## src/rtl/rr_priority_arbiter_if.sv

```systemverilog
// rtl/rr_priority_arbiter_if.sv - request/grant bundle for rr_priority_arbiter (lock only with ARB_LOCK_EN)
interface rr_priority_arbiter_if #(
    parameter int N   = 4,
    parameter int IDW = $clog2(N)
);
    logic [N-1:0]   req;
`ifdef ARB_LOCK_EN
    logic           lock;
`endif
    logic [N-1:0]   gnt;
    logic           gnt_valid;
    logic [IDW-1:0] gnt_id;

    modport master (
`ifdef ARB_LOCK_EN
        input  lock,
`endif
        input  req,
        output gnt, gnt_valid, gnt_id
    );

    modport slave (
`ifdef ARB_LOCK_EN
        output lock,
`endif
        output req,
        input  gnt, gnt_valid, gnt_id
    );
endinterface

```

## src/rtl/rr_priority_arbiter.sv

```systemverilog
// rtl/rr_priority_arbiter.sv - N-way fixed/round-robin arbiter with registered grant and burst cap
// Optional feature macro: ARB_LOCK_EN (lock input overrides the burst cap)
module rr_priority_arbiter #(
    parameter int N        = 4,
    parameter int RR_MODE  = 0,
    parameter int MAX_HOLD = 4
) (
    input  logic                 clk,
    input  logic                 rst_n,
    rr_priority_arbiter_if.master bus
);
    localparam int IDW = $clog2(N);
    localparam int HW  = (MAX_HOLD > 0) ? $clog2(MAX_HOLD + 1) : 1;
    localparam logic [N-1:0] ONE = N'(1);

    typedef enum logic {IDLE, GRANT} state_t;

    state_t         state_q, state_d;
    logic [N-1:0]   gnt_q, gnt_d;
    logic [IDW-1:0] owner_q, owner_d;
    logic [IDW-1:0] rr_ptr_q, rr_ptr_d;
    logic [HW-1:0]  hold_q, hold_d;

    logic           owner_req;
    logic           lock_hold;
    logic           cap_hit;
    logic [HW-1:0]  hold_inc;
    logic [N-1:0]   cand;
    logic [IDW-1:0] win;
    logic           new_grant;

    // First set bit of c scanning upward from start, wrapping at N-1.
    function automatic logic [IDW-1:0] pick(input logic [N-1:0] c, input logic [IDW-1:0] start);
        logic [IDW-1:0] idx;
        logic           found;
        pick  = '0;
        found = 1'b0;
        for (int k = 0; k < N; k++) begin
            idx = IDW'((int'(start) + k) % N);
            if (!found && c[idx]) begin
                pick  = idx;
                found = 1'b1;
            end
        end
    endfunction

    function automatic logic [IDW-1:0] next_ptr(input logic [IDW-1:0] x);
        next_ptr = (x == IDW'(N - 1)) ? '0 : x + IDW'(1);
    endfunction

    always_comb begin
        owner_req = bus.req[owner_q];
`ifdef ARB_LOCK_EN
        lock_hold = bus.lock & owner_req;
`else
        lock_hold = 1'b0;
`endif
        cap_hit  = (MAX_HOLD != 0) && (hold_q >= HW'(MAX_HOLD)) && !lock_hold;
        hold_inc = (&hold_q) ? hold_q : hold_q + HW'(1);
        // The capped owner sits out exactly one arbitration.
        cand     = bus.req & ~((state_q == GRANT && cap_hit) ? (ONE << owner_q) : '0);
        win      = pick(cand, (RR_MODE != 0) ? rr_ptr_q : '0);
    end

    always_comb begin
        state_d   = state_q;
        gnt_d     = gnt_q;
        owner_d   = owner_q;
        rr_ptr_d  = rr_ptr_q;
        hold_d    = hold_q;
        new_grant = 1'b0;
        case (state_q)
            IDLE: begin
                if (|cand) new_grant = 1'b1;
            end
            GRANT: begin
                if (owner_req && !cap_hit) begin
                    hold_d = hold_inc;
                end else if (|cand) begin
                    new_grant = 1'b1;
                end else if (cap_hit && owner_req) begin
                    hold_d   = HW'(1);
                    rr_ptr_d = next_ptr(owner_q);
                end else begin
                    state_d = IDLE;
                    gnt_d   = '0;
                    owner_d = '0;
                    hold_d  = '0;
                end
            end
            default: state_d = IDLE;
        endcase
        if (new_grant) begin
            state_d  = GRANT;
            gnt_d    = ONE << win;
            owner_d  = win;
            hold_d   = HW'(1);
            rr_ptr_d = next_ptr(win);
        end
    end

    always_ff @(posedge clk) begin
        if (!rst_n) begin
            state_q  <= IDLE;
            gnt_q    <= '0;
            owner_q  <= '0;
            rr_ptr_q <= '0;
            hold_q   <= '0;
        end else begin
            state_q  <= state_d;
            gnt_q    <= gnt_d;
            owner_q  <= owner_d;
            rr_ptr_q <= rr_ptr_d;
            hold_q   <= hold_d;
        end
    end

    assign bus.gnt       = gnt_q;
    assign bus.gnt_valid = |gnt_q;
    assign bus.gnt_id    = owner_q;
endmodule

```

## src/flat_wrapper.sv

```systemverilog
// flat-port wrapper written by rule: the top's interface ports become plain ports
module rr_priority_arbiter_flat 
#(
    parameter int N        = 4,
    parameter int RR_MODE  = 0,
    parameter int MAX_HOLD = 4
)
  (clk, rst_n, bus_req, bus_gnt, bus_gnt_valid, bus_gnt_id);
  rr_priority_arbiter_if #(.N(N)) bus_i ();
  input  logic clk;
  input  logic rst_n;
  input wire logic [$bits(bus_i.req)-1:0] bus_req;
  output wire logic [$bits(bus_i.gnt)-1:0] bus_gnt;
  output wire logic [$bits(bus_i.gnt_valid)-1:0] bus_gnt_valid;
  output wire logic [$bits(bus_i.gnt_id)-1:0] bus_gnt_id;
  assign bus_i.req = bus_req;
  assign bus_gnt = bus_i.gnt;
  assign bus_gnt_valid = bus_i.gnt_valid;
  assign bus_gnt_id = bus_i.gnt_id;
  rr_priority_arbiter #(.N(N), .RR_MODE(RR_MODE), .MAX_HOLD(MAX_HOLD)) u_core (.clk(clk), .rst_n(rst_n), .bus(bus_i));
endmodule
```

## config.mk

```make
export PLATFORM = ihp-sg13g2
export DESIGN_NAME = rr_priority_arbiter_flat
export DESIGN_NICKNAME = d
export VERILOG_FILES = /design/src/rtl/rr_priority_arbiter_if.sv /design/src/rtl/rr_priority_arbiter.sv /design/src/flat_wrapper.sv
export SDC_FILE = /design/constraint.sdc
export NUM_CORES = 1
export LEC_CHECK = 0
export BUFFER_PORTS_ARGS = -buffer_cell sg13g2_buf_4
export CORE_AREA = 25 25 88 91
export DETAILED_ROUTE_END_ITERATION = 8
export DIE_AREA = 0 0 113 116
export HOLD_SLACK_MARGIN = 0.06
export PLACE_DENSITY = 0.55
export SLEW_MARGIN = 20
export SYNTH_ARGS = -nofsm -noshare
export SYNTH_HDL_FRONTEND = slang
export SYNTH_SLANG_ARGS = --single-unit
export TNS_END_PERCENT = 50
```

## constraint.sdc

```tcl
create_clock -name clk -period 2.8 [get_ports clk]
set_clock_uncertainty 0.2 [all_clocks]
set_input_delay 0.7 -clock clk [delete_from_list [all_inputs] [get_ports clk]]
set_output_delay 0.7 -clock clk [all_outputs]
set_load 0.02 [all_outputs]
```

; ---- Yosys cells after proc, flatten, opt, wreduce, memory -nomap -nowiden
; Index checks and enable logic that the tools add are counted.
[totals]
reg_bits = 10
input_bits = 6
output_inout_bits = 7
wordCells = 72
[op_classes]
add_sub_neg = 1
magnitude_cmp = 2
n_eq_ne = 7
shifts = 2
mux = 33
bitwise_logic = 4
n_reduce_logical = 18
[ops]
columns = operator, count
row1 = $mux W4, 6
row2 = $mux W1, 15
row3 = $mux W2, 7
row4 = $mux W3, 3
row5 = $reduce_and A3 Y1, 3
row6 = $reduce_or A4 Y1, 2
row7 = $shl A1 B2 Y4 const A, 2
row8 = $logic_and A1 B1 Y1, 6
row9 = $ne A2 B1 Y1 const B, 3
row10 = $ne A3 B2 Y1 const B, 2
row11 = $and A4 B4 Y4, 1
row12 = $logic_not A1 Y1, 4
row13 = $ne A2 B2 Y1 const B, 2
row14 = $not A4 Y4, 1
row15 = $reduce_and A4 Y1, 1
row16 = $add A3 B1 Y3 const B, 1
row17 = $ge A3 B3 Y1 const B, 1
row18 = $lt A2 B3 Y1 const B, 1
row19 = $bmux W1 S2, 1
row20 = $not A1 Y1, 2
row21 = $pmux W1 S2, 1
row22 = $reduce_bool A2 Y1, 1
row23 = $reduce_or A2 Y1, 1

; ---- Logic depth before layout (Yosys ltp)
; Gate-level depths: netlist of run 1.
[logic_depth]
ltp_word = 17
mapped_depth = 6
mapped_depth_nobuf = 5

; ---- Worst setup path after synthesis of run 1
; No wires, ideal clock.
[synth_path]
path_kind = input to register
from = input port bus_req[3]
to = register u_core.gnt_q[0], in the netlist u_core.bus.gnt[0]
setup_time_ps = 118
arrival_time_ps = 1338
required_time_ps = 2482
setup_slack_ps = 1144
path_stages = 4
path_buffers = 0
path_cell_list = mux2_1 -> or2_1 -> a221oi_1 -> a21o_1
[synth_between]
elab_chain_cells = 7
word_cells_on_any_way = 18
cone_classes = eq/ne: 3 / shift: 1 / mux: 7 / bitwise: 1 / reduce/logical: 6
[synth_lines]
columns = item, line_no
row1 = "start, declared", flat_wrapper.sv:12  ; input wire logic [$bits(bus_i.req)-1:0] bus_req;
row2 = $and A4 B4 Y4 or $bmux W1 S2 (tied branches), "rr_priority_arbiter.sv:61, rr_priority_arbiter.sv:52"
row3 = $reduce_or A4 Y1 or $mux W1 (tied branches), "rr_priority_arbiter.sv:74, rr_priority_arbiter.sv:79, rr_priority_arbiter.sv:52"
row4 = $mux W1 or $logic_and A1 B1 Y1 (tied branches), "rr_priority_arbiter.sv:74, rr_priority_arbiter.sv:79, rr_priority_arbiter.sv:77"
row5 = $mux W1, rr_priority_arbiter.sv:77  ; if (owner_req && !cap_hit) begin
row6 = $pmux W1 S2, rr_priority_arbiter.sv:72  ; case (state_q)
row7 = $ne A2 B1 Y1 (no line) or $reduce_bool A2 Y1 (tied branches), n/a
row8 = $reduce_and A4 Y1 (no line), n/a
row9 = "end signal, assigned", rr_priority_arbiter.sv:111  ; gnt_q <= gnt_d;
row10 = "end, declared", rr_priority_arbiter.sv:19  ; logic [N-1:0] gnt_q, gnt_d;
; Parallel ways exist; a longest one is shown, timed or not. The select of a mux whose other input is x is not followed.
; A chain may end at the register's enable or synchronous reset.

; ---- Worst setup path after layout of run 1
[layout_path]
from = input port bus_req[2]
to = register u_core.gnt_q[1], in the netlist u_core.bus.gnt[1]
[layout_between]
elab_chain_cells = 8
word_cells_on_any_way = 22
cone_classes = eq/ne: 3 / shift: 1 / mux: 9 / bitwise: 1 / reduce/logical: 8
[layout_lines]
columns = item
row1 = branches (longest 8 deep; another with $and A4 B4 Y4)
; Several ways; the timed one is not identified. The select of a mux whose other input is x is not followed.

==> results.cfg, run 1 <==
[outcome]
outcome = completed

[sta]
tightestPinTransition_ns = 0.380
slew_headroom_pct = 84.8
setup_viol = 0
fin_ws_ns = 1.10
fin_setup_tns_ns = 0
max_clock_freq_ghz = 0.589
drv_fanout = 0
final_hold_viol_count = 0
finalCriticalPeriod_ns = 1.70
timing.final.crit_share_pct = 60.6
drv_slew = 0
rsz0062_at_grt = false

[global_route]
grt.busiest_layer = Metal2
grt_pass1_vias = 654
metal3_usage_pct = 3.92
grt_use_total_pct = 2.50
metal4_usage_pct = 0
overflow = 0
grt_pass1_wl_um = 3690
grt_max_degree = 9
metal2_usage_pct = 6.33
antenna_found_initial = 0

[routing]
wl_metal4_um = 10
drt_wl_total_um = 2160
drt-vias-per-instance = 5.78
vias = 590
wl_per_cell_um = 21.2
antenna_left = 0
dr.pass1.iters = 3
wl_metal2_um = 1180
first_iter_violations = 34
dr_wl_metal3_um = 975
drc = 0

[pwr]
power_density_mw_per_mm2 = 207
ir_worst_vdd_mv = 0.510
p_leak_nw = 163

[setup_path]
rrSetupSlack_ns = 1.18
cp_max_fo = 6
reg2reg_from = u_core.bus.gnt_id[0]
startpoint = bus_req[2]
crit_path_end_kind = flip-flop
cp.arrival_ns = 1.54
rr_worst_depth = 5
critical_path_required_ns = 2.64
critPathLaunchType = input port
r2r_end = u_core.bus.gnt[1]
cp-endpoint = u_core.bus.gnt[1]
crit_type = input port to flip-flop

[placed_design]
pre_cts_slack_ns = 0.942
numPortBuffers = 12
gp_congestion = 0.483
hpwl_um = 1780

[layout]
antenna_cells = 0
layout-drive-gt1-share_pct = 15.7
areaGrowthSynthToFinish_pct = 17.2
utilization_pct = 36.1
layout_common_cells = 12 x buf_4, 11 x nand2_1, 10 x dfrbpq_1, 10 x tiehi
fin_nets = 110
layout.cells.most_common = buf_4

[cts]
clock_latency_ns = 0.16
clkSinkCount = 10
cts_root_buffer = buf_2
cts_buffers = 3
postCtsSetupBuffers = 0
cts_hold_buf = 0
cts_max_level = 1
clock_path_buffers = 2
cts_tree = done
cts_resized = 0
cts.reportedPaths.clkPinSlew_ns = 0.05

[yosys]
synth_cell_types = 25
ys.flop_type = dfrbpq_1
synth_area_mm2 = 0.00124
ys_ff_latch = 10
synth_cells = 78
synth_warnings = 1
ys_seq_area_share_pct = 39.6
synth.avg_cell_area_um2 = 15.8

[die]
die_w_um = 113
core_mm2 = 0.00401
num_rows = 17
dieArea_mm2 = 0.0131
n_tap_cell = 0
initial_core_util_pct = 30.8
fp.dieH_um = 116
io_pins = 13

[job]
maxCapViolCount = 0

[min_path]
hold_class = flip-flop to flip-flop
## metal layers
metal	share of wire, %	vias to the layer above
Metal5	0	-
Metal4	0.46	0
Metal1	-	323
Metal3	45	2
Metal2	54	265
## Yosys cell counts, types with 2 or more instances
master | instances | share of area (%)
o21ai_1 | 7 | 5.1
inv_1 | 2 | 0.88
nand2b_1 | 4 | 2.9
a21oi_1 | 6 | 4.4
nand2_1 | 11 | 6.5
nand3_1 | 2 | 1.5
nor2_1 | 3 | 1.8
nand4_1 | 2 | 1.8
mux2_1 | 4 | 5.9
nor2b_1 | 7 | 5.1
a221oi_1 | 2 | 2.3
a21o_1 | 3 | 3.1
dfrbpq_1 | 10 | 40
or2_1 | 4 | 2.9
## critical path, stage by stage
cell and delay (ns):
buf_4 0.07, mux2_1 0.13, or2_1 0.11, a221oi_1 0.34, a21o_1 0.19
## kinds of logic after synthesis
kind of cell,count (synthesis),share of synthesized area (%)
AOI/OAI and AO/OA,18,15.0
buffers and inverters,4,6.46
DFF,10,39.6
muxes,5,8.96
other,1,0.587
and+or+nand+nor,40,29.4
## flip-flops by register name, summed over array words and instances (netlist names)
signal and flops:
u_core.bus.gnt 4, u_core.bus.gnt_id 2, u_core.hold_q 3, u_core.state_q 1
## worst min-delay path by stage
stage / from / end / depth (start not counted)
after floorplan: u_core.hold_q[1] / u_core.hold_q[2] / 2
after global placement: u_core.hold_q[2] / u_core.hold_q[2] / 2
after detailed placement: u_core.hold_q[2] / u_core.hold_q[2] / 2
after CTS: u_core.hold_q[2] / u_core.hold_q[2] / 2
after global routing: u_core.hold_q[2] / u_core.hold_q[2] / 2
final: u_core.hold_q[2] / u_core.hold_q[2] / 2
## per-stage QoR
stage | area [µm²] | power [W] | hold WS, ns | instances
3_3_place_gp | 1420 | 0.000253 | 0.0803 | 99
2_1_floorplan | 1300 | 0.000238 | 0.0992 | 87
4_1_cts | 1450 | 0.000302 | 0.109 | 102
5_1_grt | 1450 | 0.000314 | 0.128 | 102
3_5_place_dp | 1420 | 0.000253 | 0.0912 | 99
6_report | 1450 | 0.000299 | 0.0996 | 102
## cell type report
cell class	instances	area, µm²
repair buffers	14	189
tie cells	10	72.6
multi-input cells	63	659
clock buffers	3	27.2
fillers	281	2560
flip-flops and latches	10	490
inverters	2	10.9
## power breakdown
group	internal, W	switching (W)
registers	0.000200	0.00000499
clock network	0.0000213	0.0000278
logic	0.0000234	0.0000223
total	0.000244	0.0000551
Note: power is estimated with default switching activity, not from simulation.
==> inputs of run 2 (changes only) <==
- ABC_AREA: unset -> 1
- PLACE_DENSITY: 0.55 -> 0.56
- clock period: 2.8 -> 1.4 ns (I/O delays scaled with it)
==> run 2 against run 1 <==
Effect of this change: combinational power grew to 3.6 times the previous value; non-clock buffer count is 15 higher; critical path depth is 6 higher; cell area grew 16%; sequential share of layout area decreased by 4.4 points; area after synthesis decreased by 1.6%; register-to-register slack got worse by 1.1 ns; wire length rose by 5.1%; largest cell class unchanged; count of clock-buffer cells in the layout unchanged; critical endpoint is now u_core.bus.gnt[2]; cell count grew 34%; synthesized cell count up 24%.
==> results.cfg, run 2 <==
[outcome]
outcome = completed

[cts]
cts_tree = done
cts_root_buffer = buf_2
clkSinkCount = 10
cts.reportedPaths.clkPinSlew_ns = 0.07
clock_latency_ns = 0.18
clock_path_buffers = 2
cts_max_level = 1
cts_buffers = 3

[yosys]
synth.avg_cell_area_um2 = 12.5
synth_xor_area_share_pct = 0
synth_area_mm2 = 0.00122
synthMuxAreaShare_pct = 0
synth_top_area_share_pct = 40.3
synth_compound_area_share_pct = 7.46
synth_comb_area_leader = simple AND/OR/NAND/NOR gates
synth_cells = 97
synth_warnings = 1
synthSimpleGateAreaFrac_pct = 43.6
synth.most_common_cell = nand2_1
yosys.area.top_type = dfrbpq_1
ys_seq_area_share_pct = 40.3
ys.flop_type = dfrbpq_1
synthTopCellsByArea = dfrbpq_1 40%, nand2_1 13%, nand3_1 8.2%
ys_ff_latch = 10
synth_cell_types = 17
synthTopCellsByCount = 21 x nand2_1, 12 x inv_1, 11 x nand3_1

[die]
die_w_um = 113
fp.dieH_um = 116
num_rows = 17
n_tap_cell = 0
initial_core_util_pct = 30.3
core_mm2 = 0.00401
io_pins = 13
dieArea_mm2 = 0.0131

[sta]
slew_headroom_pct = 95.3
max_clock_freq_ghz = 0.742
setup_viol = 0
drv_fanout = 0
drv_slew = 0
rsz0062_at_grt = true
timing.final.crit_share_pct = 96.2
tightestPinTransition_ns = 0.117
fin_ws_ns = 0.0525
finalCriticalPeriod_ns = 1.35
final_hold_viol_count = 0

[setup_path]
cp.arrival_ns = 1.21
reg2reg_from = u_core.bus.gnt_id[0]
crit_path_end_kind = flip-flop
startpoint = u_core.bus.gnt_id[0]
crit_type = flip-flop to flip-flop
critPathLaunchType = flip-flop
cp_max_fo = 7
rrSetupSlack_ns = 0.05
critical_path_required_ns = 1.26
rr_worst_depth = 11
r2r_end = u_core.bus.gnt[2]

[global_route]
overflow = 0
antenna_found_initial = 0
grt_pass1_vias = 646
grt_pass1_wl_um = 3640
grt_max_degree = 9
grt_use_total_pct = 2.50

[routing]
first_iter_violations = 19
vias = 647
dr.pass1.iters = 4
wl_metal2_um = 1460
wl_metal4_um = 4
dr_wl_metal3_um = 813
drt-vias-per-instance = 4.72
antenna_left = 0
wl_per_cell_um = 16.6
drt_wl_total_um = 2270
drc = 0

[min_path]
whs_endpoint = u_core.hold_q[2]
min-delay-start = u_core.hold_q[1]
hold_class = flip-flop to flip-flop
holdPathStages = 2

[pwr]
ir_worst_vdd_mv = 5.35
power_density_mw_per_mm2 = 413
p_leak_nw = 151

[layout]
fin_nets = 145
final_cells = 137
layout.cells.most_common = nand2_1
antenna_cells = 0
areaGrowthSynthToFinish_pct = 38.7
largest_reg_flops = 4
utilization_pct = 42.0
fill_cells = 264
layout-drive-gt1-share_pct = 34.3
layout_common_cells = 16 x nand2_1, 14 x buf_1, 12 x nand2_2, 12 x buf_4

[job]
maxCapViolCount = 0

[placed_design]
dpl.cell_count = 125
hpwl_um = 1850
gp_congestion = 0.480
pre_cts_slack_ns = -0.0244
numPortBuffers = 12
==> run 2: cell types whose count changed in the layout (fill, tap and decap cells not counted), sizes merged, moves of 7 or more <==
| cell | delta |
|---|---|
| buf | +15 |
| inv | +13 |
| nand2 | +17 |
| nand3 | +9 |
| nor2 | +7 |
| o21ai | -7 |
==> run 2: routing by layer <==
layer / GRT usage [%] / vias to the layer above / share of wire [%]
Metal1: - / 381 / -
Metal2: 6.72 / 262 / 64
Metal3: 3.58 / 4 / 36
Metal4: 0 / 0 / 0.18
Metal5: 0 / - / 0
==> run 2: metrics by stage <==
stage | hold WS [ns] | instance area [µm²] | total power, W | TNS, ns
2_1_floorplan | 0.0844 | 1280 | 0.000509 | 0
3_3_place_gp | 0.0981 | 1540 | 0.000572 | -0.0964
3_5_place_dp | 0.107 | 1540 | 0.000573 | -0.0996
4_1_cts | 0.129 | 1590 | 0.000691 | 0
5_1_grt | 0.131 | 1690 | 0.000737 | -0.147
6_report | 0.117 | 1690 | 0.000697 | 0
==> run 2: area by class of cell <==
class / count / area [µm²] / area share, %
Timing Repair Buffer: 29 / 332 / 19.7
Inverter: 15 / 96.2 / 5.71
Clock buffer: 3 / 27.2 / 1.61
Multi-Input combinational cell: 70 / 662 / 39.3
Tie cell: 10 / 72.6 / 4.31
Sequential cell: 10 / 495 / 29.4
==> run 2: logic make-up (layout without fill, tap and decap cells) <==
| family | Yosys count | in the layout |
|---|---|---|
| compound gates | 10 | 10 |
| buf+inv | 16 | 47 |
| flops | 10 | 10 |
| other cells | 1 | 10 |
| simple gates | 60 | 60 |
==> run 2: critical path, cell delays in order (launching register included) <==
cell	delay, ns
dfrbpq_2	0.24
inv_4	0.04
nor2_2	0.05
nand2_2	0.05
nand2_2	0.04
nand2_2	0.09
nor3_2	0.09
nand3_1	0.13
buf_8	0.12
nand2_2	0.06
nand2_1	0.05
nor2b_1	0.07
==> run 2: timing repair <==
action,in CTS,in global routing
hold buffers,0,0
endpoints found under the setup margin,6,9
resized for setup,2,13
setup buffers,2,7
pin swaps,0,7
==> run 2: worst max path at each step <==
stage | end | slack (ns) | cells past startpoint
after floorplan | u_core.bus.gnt_id[0] | 0.002 | 9
after global placement | u_core.bus.gnt_id[1] | -0.03 | 11
after detailed placement | u_core.hold_q[2] | -0.02 | 10
after CTS | u_core.hold_q[1] | 0.01 | 10
after global routing | u_core.bus.gnt_id[1] | -0.04 | 11
final | u_core.bus.gnt[2] | 0.05 | 11
==> run 2: where the power goes <==
part / total, W / switching (W) / internal (W)
Sequential: 0.000420 / 0.0000116 / 0.000408
Clock: 0.000114 / 0.0000709 / 0.0000430
Combinational: 0.000163 / 0.0000820 / 0.0000810
==> inputs of run 3 (changes only) <==
--- a/config.mk
+++ b/config.mk
@@ -18,2 +18,2 @@
 export SYNTH_SLANG_ARGS = --single-unit
-export TNS_END_PERCENT = 50
+export TNS_END_PERCENT = 10
==> constraint.sdc (replaced) <==
create_clock -name clk -period 1.4 [get_ports clk]
set_clock_uncertainty 0.2 [all_clocks]
set_input_delay 0.28 -clock clk [delete_from_list [all_inputs] [get_ports clk]]
set_output_delay 0.28 -clock clk [all_outputs]
set_load 0.02 [all_outputs]
==> run 3 against run 2 <==
Effect of this change: die area unchanged; wire length is 0.70% higher; cell count fell by 3.6%; largest power group unchanged; highest routed layer unchanged.
==> results.cfg, run 3 (synthesis results as in run 2) <==
[routing]
drc = 0
antenna_left = 0
dr_wl_metal3_um = 841
vias = 675
wl_metal4_um = 60
first_iter_violations = 75
drt_wl_total_um = 2290
wl_metal2_um = 1390
drt-vias-per-instance = 5.11
wl_per_cell_um = 17.3
dr.pass1.iters = 4

[cts]
cts_root_buffer = buf_2
clock_path_buffers = 2
clock_latency_ns = 0.16
cts_max_level = 1
cts.reportedPaths.clkPinSlew_ns = 0.07
clkSinkCount = 10
cts_buffers = 3
cts_tree = done

[global_route]
overflow = 0
antenna_found_initial = 0
grt_use_total_pct = 2.47
grt_pass1_wl_um = 3690
grt_pass1_vias = 647
grt_max_degree = 9

[sta]
tightestPinTransition_ns = 0.135
slew_headroom_pct = 94.6
finalCriticalPeriod_ns = 1.33
rsz0062_at_grt = true
drv_fanout = 0
drv_slew = 0
final_hold_viol_count = 0
timing.final.crit_share_pct = 95.0
max_clock_freq_ghz = 0.752
fin_setup_tns_ns = 0
setup_viol = 0
fin_hold_ws_ns = 0.0921

[die]
initial_core_util_pct = 30.3
core_mm2 = 0.00401
n_tap_cell = 0
fp.dieH_um = 116
io_pins = 13
dieArea_mm2 = 0.0131
num_rows = 17
die_w_um = 113

[layout]
layout.cells.most_common = nand2_1
antenna_cells = 0
layout-drive-gt1-share_pct = 31.8
layout_common_cells = 19 x nand2_1, 12 x inv_1, 12 x buf_4
fill_cells = 277
final_cells = 132
areaGrowthSynthToFinish_pct = 33.0
fin_nets = 140
largest_reg_flops = 4
utilization_pct = 40.3

[min_path]
whs_endpoint = u_core.bus.gnt[3]
hold_class = input port to flip-flop
holdPathStages = 3
min-delay-start = rst_n

[placed_design]
dpl.cell_count = 123
gp_congestion = 0.479
hpwl_um = 1840
numPortBuffers = 12

[setup_path]
rrSetupSlack_ns = 0.07
rr_worst_depth = 10
cp.buffers_inverters = 2
crit_path_end_kind = flip-flop
r2r_end = u_core.bus.gnt_id[0]
crit_family = simple AND/OR/NAND/NOR gates
crit_chain = buf_2, nor2_2, a21oi_2, nand2_1, nand3_1, nand2_2, buf_1, nand3_1, nand2_1, nor2_2
cp.arrival_ns = 1.19
crit_type = flip-flop to flip-flop
critical_path_required_ns = 1.26
cp_max_fo = 7
critPathLaunchType = flip-flop
cp_slowest_stage_delay_ns = 0.23
reg2reg_from = u_core.bus.gnt_id[0]
cp_slowest_cell = dfrbpq_2

[pwr]
clkPwrFrac_pct = 15.6
p_sw_share_pct = 23.0
power_frac_comb_pct = 22.6
power_frac_seq_pct = 61.7
p_switching_w = 0.000157
p_leak_nw = 155
power_w = 0.000680
power_density_mw_per_mm2 = 421
ir_worst_vdd_mv = 2.82
p_int_w = 0.000523

[outcome]
outcome = completed

[job]
maxCapViolCount = 0
run 3: cell count changes in the layout (fill, tap and decap cells not counted):
cell / before / now
buf_8: 2 / 1
dfrbpq_1: 7 / 8
buf_2: 4 / 5
nor2b_2: 1 / 0
nor2_2: 5 / 6
inv_4: 2 / 1
nor2b_1: 4 / 5
nor2_1: 5 / 4
nand2_1: 16 / 19
nand2_2: 12 / 9
inv_1: 11 / 12
buf_1: 14 / 9
dfrbpq_2: 3 / 2
run 3: per-layer routing:
layer / part of all wire [%] / up-vias / track usage (%)
Metal1: - / 371 / -
Metal2: 61 / 292 / 6.47
Metal3: 37 / 12 / 3.70
Metal4: 2.6 / 0 / 0
Metal5: 0 / - / 0
run 3: power by group through the flow:
stage                     clock [W]  combinational, W  sequential, W
after CTS                  0.000112          0.000140       0.000420
after detailed placement          0          0.000139       0.000426
after floorplan                   0         0.0000768       0.000432
after global placement            0          0.000139       0.000426
final                      0.000106          0.000154       0.000420
after global routing       0.000126          0.000172       0.000420
run 3: how the worst max path moves through the flow:
stage	from	to	slack, ns	cells after the start
floorplan	u_core.bus.gnt_id[1]	u_core.bus.gnt_id[0]	0.002	9
global placement	u_core.bus.gnt_id[0]	u_core.bus.gnt_id[1]	-0.03	11
detailed placement	u_core.bus.gnt_id[0]	u_core.bus.gnt_id[0]	-0.03	12
CTS	u_core.bus.gnt_id[0]	u_core.bus.gnt_id[0]	0.04	12
global route	u_core.bus.gnt_id[0]	u_core.bus.gnt_id[1]	-0.06	11
finish	u_core.bus.gnt_id[0]	u_core.bus.gnt_id[0]	0.07	10
run 3: final cells by class:
type                    instances  area (µm²)  area share [%]
clock buffers                   3        27.2            1.68
inverters                      15        90.7            5.61
multi-input cells              70         651            40.3
flip-flops and latches         10         494            30.5
tie cells                      10        72.6            4.49
repair buffers                 24         281            17.4
run 3: tightest hold or removal path, delay by kind of cell:
kind	cells	cell delay, ns
buf+inv	1	0.07
simple gates	2	0.07
run 3: repair_timing:
| item | CTS | global route |
|---|---|---|
| hold buffers | 0 | 0 |
| setup buffers | 0 | 6 |
| gates cloned | 0 | 0 |
| resized for setup | 3 | 7 |
| pin swaps | 0 | 2 |
| setup endpoints to repair | 7 | 8 |
run 3: per-stage QoR:
step	setup slack, ns	cell area, µm²
2_1_floorplan	0.00247	1280
3_3_place_gp	-0.0303	1510
3_5_place_dp	-0.0283	1510
4_1_cts	0.0414	1540
5_1_grt	-0.0556	1620
6_report	0.0697	1620
